`src/rtl/pc_gen_ras.sv`:
```
// pc_gen_ras: fetch-stage PC generator with an optional circular return-address stack.
// Define NPC_RAS_EN to compile in the return-address stack; without it the RAS outputs are tied off.
module pc_gen_ras #(
  parameter logic [31:0] RESET_PC  = 32'h0000_3000,
  parameter logic [31:0] EXC_VEC   = 32'h0000_4180,
  parameter int          RAS_DEPTH = 4
) (
  input  logic        clk,
  input  logic        reset,
  input  logic        pc_en,
  input  logic        req,
  input  logic        eret,
  input  logic [31:0] epc,
  input  logic [1:0]  npc_op,
  input  logic [31:0] pc_d,
  input  logic [25:0] imm,
  input  logic [31:0] ra,
  input  logic        call,
  input  logic        ret,
  output logic [31:0] pc,
  output logic [31:0] npc,
  output logic [31:0] ras_top,
  output logic        ras_empty,
  output logic        ras_miss
);

  logic [31:0] br_off;
  logic [31:0] br_target;
  logic [31:0] jmp_target;

  assign br_off     = {{14{imm[15]}}, imm[15:0], 2'b00};
  assign br_target  = pc_d + 32'd4 + br_off;
  assign jmp_target = {pc_d[31:28], imm, 2'b00};

  // Exception entry beats eret, which beats the normal next-PC select.
  always_comb begin
    npc = pc + 32'd4;
    if (req) begin
      npc = EXC_VEC;
    end else if (eret) begin
      npc = epc;
    end else begin
      case (npc_op)
        2'b00:   npc = pc + 32'd4;
        2'b01:   npc = br_target;
        2'b10:   npc = jmp_target;
        default: npc = ra;
      endcase
    end
  end

  always_ff @(posedge clk) begin
    if (!reset) begin
      pc <= RESET_PC;
    end else if (pc_en || req) begin
      pc <= npc;
    end
  end

`ifdef NPC_RAS_EN
  localparam int         PW   = $clog2(RAS_DEPTH);
  localparam logic [PW:0] FULL = (PW+1)'(RAS_DEPTH);

  logic [31:0]   stack [RAS_DEPTH];
  logic [PW-1:0] ptr;
  logic [PW-1:0] ptr_m1;
  logic [PW:0]   cnt;
  logic [31:0]   link;
  logic          upd_ok;
  logic          do_push;
  logic          do_pop;
  logic          do_repl;

  // Return lands after the delay slot.
  assign link   = pc_d + 32'd8;
  assign ptr_m1 = ptr - PW'(1);

  assign ras_empty = (cnt == '0);
  assign ras_top   = ras_empty ? 32'd0 : stack[ptr_m1];
  assign ras_miss  = ret && (ras_empty || (ras_top != ra));

  assign upd_ok  = pc_en && !req;
  assign do_repl = upd_ok && call && ret && !ras_empty;
  assign do_push = upd_ok && call && !do_repl;
  assign do_pop  = upd_ok && ret && !call && !ras_empty;

  // Entries are not reset; cnt alone decides validity.
  always_ff @(posedge clk) begin
    if (reset) begin
      if (do_repl) begin
        stack[ptr_m1] <= link;
      end else if (do_push) begin
        stack[ptr] <= link;
      end
    end
  end

  // When full, a push wraps over the oldest slot and cnt stays saturated.
  always_ff @(posedge clk) begin
    if (!reset) begin
      ptr <= '0;
      cnt <= '0;
    end else if (req) begin
      cnt <= '0;
    end else if (do_push) begin
      ptr <= ptr + PW'(1);
      if (cnt != FULL) begin
        cnt <= cnt + 1'b1;
      end
    end else if (do_pop) begin
      ptr <= ptr_m1;
      cnt <= cnt - 1'b1;
    end
  end
`else
  logic unused_ras;

  assign unused_ras = ^{call, ret};
  assign ras_top    = 32'd0;
  assign ras_empty  = 1'b1;
  assign ras_miss   = 1'b0;
`endif

endmodule

```
`config.mk`:
```
export PLATFORM = asap7
export DESIGN_NAME = pc_gen_ras
export DESIGN_NICKNAME = d
export VERILOG_FILES = /design/src/rtl/pc_gen_ras.sv
export SDC_FILE = /design/constraint.sdc
export NUM_CORES = 1
export LEC_CHECK = 0
export ABC_AREA = 1
export ABC_CLOCK_PERIOD_IN_PS = 1120
export BUFFER_PORTS_ARGS = -buffer_cell BUFx2_ASAP7_75t_R
export CORE_MARGIN = 1.5
export CORE_UTILIZATION = 48
export CORNER = TC
export DETAILED_ROUTE_END_ITERATION = 8
export PLACE_DENSITY = 0.83
export RECOVER_POWER = 25
export SYNTH_ARGS = -nofsm -noshare
export SYNTH_HDL_FRONTEND = slang
export SYNTH_SLANG_ARGS = --single-unit
```
`constraint.sdc`:
```
# times in ps, capacitances in fF
create_clock -name clk -period 1120 [get_ports clk]
set_input_delay 224 -clock clk [delete_from_list [all_inputs] [get_ports clk]]
set_output_delay 224 -clock clk [all_outputs]
set_load 0.5 [all_outputs]
```
---- Word level (Yosys, flattened, before mapping) ----
Index checks and enable logic that the tools add are counted.
word-level totals
  memory bits (writable) .................. 0
  ROM bits ................................ 0
  output and inout bits ................... 98
  input port bits ......................... 131
  latch bits .............................. 0
  memories ................................ 0
  bits in registers ....................... 32
  word-level logic and storage cells ...... 11
operators by class
  equality and inequality tests ........... 2
  order comparisons ....................... 0
  $mul .................................... 0
  add/subtract/negate cells ............... 3
  div/mod/pow operators ................... 0
  muxes and demuxes ....................... 3
  shifts and indexed selects .............. 0
  bitwise gates (word level) .............. 0
  reduce and logical (&&, ||, !) cells .... 2
operators with widths
  operator                                                          number
  32-bit case mux with 3 select lines                               1
  32-bit by 3-bit adder with 32-bit output (second input constant)  2
  32-bit two-way mux                                                2
  32-bit adder                                                      1
  2-bit by 1-bit == test with 1-bit output (second input constant)  1
  2-bit == test (second input constant)                             1
  2-bit zero test                                                   1
  1-bit logical OR                                                  1

---- Depth between registers and ports, before layout ----
  depth in word-level cells ............... 5
  mapped depth ............................ 16
  depth with buffers taken out ............ 16

---- Worst setup path before layout ----
OpenSTA, ideal clock, no wires.
  path kind ............................... input -> output
  start ................................... input pc_d[4]
  end ..................................... output npc[19]
  required time ........................... 896.0 ps
  data arrival time ....................... 503.8 ps
  cell stages on the path ................. 13
  setup slack ............................. 392.2 ps
  buffers on the path ..................... 0
  path through ............................ NAND2x1 INVx1 NOR2x1 FAx1 INVx1 OAI21x1 OAI21x1 AO21x1 NAND2x1 NAND2x1 XNOR2x2 OAI21x1 AND2x2
between the ends
  cells in the longest elaborated chain, start to end .. 5
RTL lines
  item                                      line  source
  from (decl)                               15    input logic [31:0] pc_d,
  32-bit by 3-bit adder with 32-bit output  32    assign br_target = pc_d + 32'd4 + br_off;
  32-bit adder                              32
  32-bit case mux with 3 select lines       43    case (npc_op)
  32-bit two-way mux                        40    end else if (eret) begin
  32-bit two-way mux                        38    if (req) begin
  to (decl)                                 21    output logic [31:0] npc,
No other way between the ends.

---- Worst setup path after layout ----
  start ................................... input npc_op[0]
  end ..................................... output npc[24]
between the ends
  cells in the longest elaborated chain, start to end .. 4
RTL lines
  item                                   line  source
  from (decl)                            14    input logic [1:0] npc_op,
  2-bit == test (tied with other cells)  43
  32-bit case mux with 3 select lines *  43
  32-bit two-way mux *                   40
  32-bit two-way mux *                   38
Every way passes the cells marked *; elsewhere a longest branch is shown, timed or not.

==> metrics list <==
* Largest registers: pc: 32 flops
- After floorplanning, the core was sized to cover 185 um2.
* Outcome: finished clean
* Total congestion overflow: 0
- First-pass iteration count of the detailed router: 4
* Normalized max-slew margin: 31.2%
* Number of flip-flops under the largest register name: 32
- Number of input and output port buffers inserted: 192
- Io pins: 229
- Gpl congestion: 0.579
- The register with the most flip-flops in the final layout is pc.
- Synthesis produced a netlist whose cell count is 885.
- The worst setup path is of the in -> out kind.
- Number of synthesized register bits: 32
* Insertion delay of the later-clocked pin in the worst-skew pair: 56 ps
* Post-detailed-placement cell area: 104 um2
* Worst hold-check path type: reg -> reg
- Cell area after technology mapping: 91.0 um2
- Post-CTS repair changed the size of 0 cells.
* Synth async-reset ratio: 0%
- Count of hold buffers inserted by post-cts repair: 0
- The routed design has 2.49 mm of wire.
- Setup Total Neg Slack: 0 ps
- Avg Cell Area, Syn: 0.103 um2
* DR iter-0 viols: 121
- Final hold viol count: 0
- Timing would allow up to 1.19 GHz.
* Number of cells on the worst hold path: 2
- Crit. End Element: primary output
* Areal power density over the cells: 1570 mW/mm2
* CTS tree: built
- Number of antenna diodes: 0
- Synth cell types: 40
- In the routed design, unresolved DRC markers number 0.
- From left edge to right edge, the die measures 16.8 um.
- Clock buffer count from CTS: 5
- The die covers 281 um2.
* WP data arrival: 614 ps
- Routed wire length per instance: 2.16 um
- Share of synthesized area occupied by flip-flops and latches: 10.2%
* Unrepaired setup endpoints after global routing: no
- After layout, the minimum clock period comes to 838 ps.
- Max-slew violation total from the final report: 0
* Fin Hold WS: 77.4 ps
- The most used flip-flop cell after synthesis is DFFHQNx1.
- After the last flow step, the layout net total stands at 1,180.
- At the worst endpoint, the required time is 896 ps.
* Starting density of the core: 49.2%
* Synthesis warning total: 1
- After layout, the worst path uses 74.8% of the clock period.
* Number of maximum-capacitance violations: 0
- Clock Sinks: 32
- Maximum root-to-sink buffer count: 2
- At the pin with the least slew margin, the transition time is 220 ps.
- Number of levels in the clock H-tree: 2
- Root buffer cell: BUFx4
* Area growth from synthesis to layout: 15.3%
- Setup violations remaining at the end of the flow were counted as 0.
- Chip height: 16.8 um
- Share of layout cells above drive strength 1: 38.4%
- Measured in cells, the most critical reg-to-reg path has a length of 12.
* Maximum number of pins on one net before global-route repair: 35
* Setup clock skew after layout: 3.17 ps
- VDD sags by at most 0.524 mV.
- Cells fill 56.7% of the core in the end.
- Vias per std cell: 7.06
- Global-route usage over all layers: 10.3%
- Global-route wire length before repair: 3.74 mm
- The count of nets left with antenna violations once routing finished came out at 0.
- Worst-path fanout max: 18
- HPWL Detailed: 2.17 mm
- Vias in the first global route: 7,372
* Design area: 105 um2
- The number of setup buffers added after CTS is 0.
- Site row count: 50
- Total chip power: 165 uW
- The routed layout has 8,112 vias.
* Launching element type of the critical path: primary input
- Leakage Power: 83.0 nW
- After clock tree synthesis, the clock-pin slew on the worst setup and hold paths is 22 ps.
cell families (layout without fill, tap and decap cells):
group | Yosys count | count (layout) | share of synthesized area, %
adder cells (fa/ha/maj) | 1 | 1 | 0.224
AO/OA/AOI/OAI | 279 | 279 | 34.6
buffers and inverters | 192 | 324 | 12.2
AND/OR/NAND/NOR | 328 | 328 | 33.6
other | 2 | 34 | 0.0961
flip-flops | 32 | 32 | 10.2
XOR/XNOR | 51 | 51 | 9.11
cells in the mapped netlist (3+ instances only):
master,number,area (um2)
AOI211x1,3,0.525
NAND3x1,16,2.57
AND3x1,12,1.05
NOR2x2,3,0.437
AOI221x1,3,0.612
XOR2x1,6,1.05
NAND2x1,117,10.2
OA21x2,49,5.00
AO22x1,3,0.394
OA211x2,7,0.816
XOR2x2,36,5.77
AOI21x1,60,7.00
AND4x1,8,0.816
NAND2x2,4,0.583
INVx1,114,4.99
OR2x2,6,0.525
OAI21x1,79,9.21
AO21x1,54,4.72
BUFx4,3,0.306
AND2x2,77,6.74
NOR2x1,69,6.04
XNOR2x2,7,1.12
BUFx2,65,4.74
INVx2,6,0.350
AO221x1,16,2.33
DFFHQNx1,32,9.33
OR3x1,12,1.05
routing by layer:
layer	track usage (%)	wire, um	vias up	part of all wire, %
M7	0	0	-	0
M6	0	0	0	0
M5	5.75	239	0	9.6
M4	2.31	270	195	11
M3	19.5	1100	597	44
M2	22.8	873	4189	35
M1	-	-	3131	-
cells in the final DEF (no fill, tap or decap), drive strengths merged, types with 2 or more instances in the layout:
cell type / instances
AND2: 79
AND3: 12
AND4: 8
AO21: 54
AO22: 3
AO221: 18
AOI21: 60
AOI211: 3
AOI22: 2
AOI221: 3
BUF: 203
DFFHQN: 32
INV: 121
NAND2: 121
NAND3: 16
NOR2: 72
OA21: 49
OA211: 7
OAI21: 79
OR2: 6
OR3: 13
TIELO: 33
XNOR2: 9
XOR2: 42
critical path: stages:
cell and delay, ps:
BUFx2 30, INVx1 16, NOR2x1 88, INVx1 122, AOI21x1 36, AOI21x1 17, OAI21x1 23, AND2x2 26
BUFx2 18
power breakdown:
part,total [mW],switching [mW],internal (mW),leakage [nW]
Combinational,0.0982,0.0547,0.0434,74.5
Clock,0.0293,0.0122,0.0171,1.35
Sequential,0.0374,0.00149,0.0360,7.15
Total,0.165,0.0684,0.0965,83.0
final timing paths:
| check | startpoint | to | slack, ps |
|---|---|---|---|
| worst min-delay path | pc[30] | pc[30] | 77 |
| worst max-delay path | npc_op[0] | npc[24] | 282 |
| worst max register to register | pc[2] | pc[30] | 704 |
| worst min register to register | pc[30] | pc[30] | 77 |
metrics by stage:
stage	std cells	worst slack (ps)
5_1_grt	1149	271
2_1_floorplan	917	392
3_5_place_dp	1141	291
6_report	1149	282
4_1_cts	1149	290
3_3_place_gp	1141	291
layout make-up:
class	instances	area, um2
inverter	121	5.38
clock buffer	8	1.04
tap	100	2.92
timing repair buffer	195	14.3
fill	1066	80.2
tie	34	1.49
sequential	32	9.33
multi-input combinational	659	70.6
Note: power is estimated with default switching activity, not from simulation.
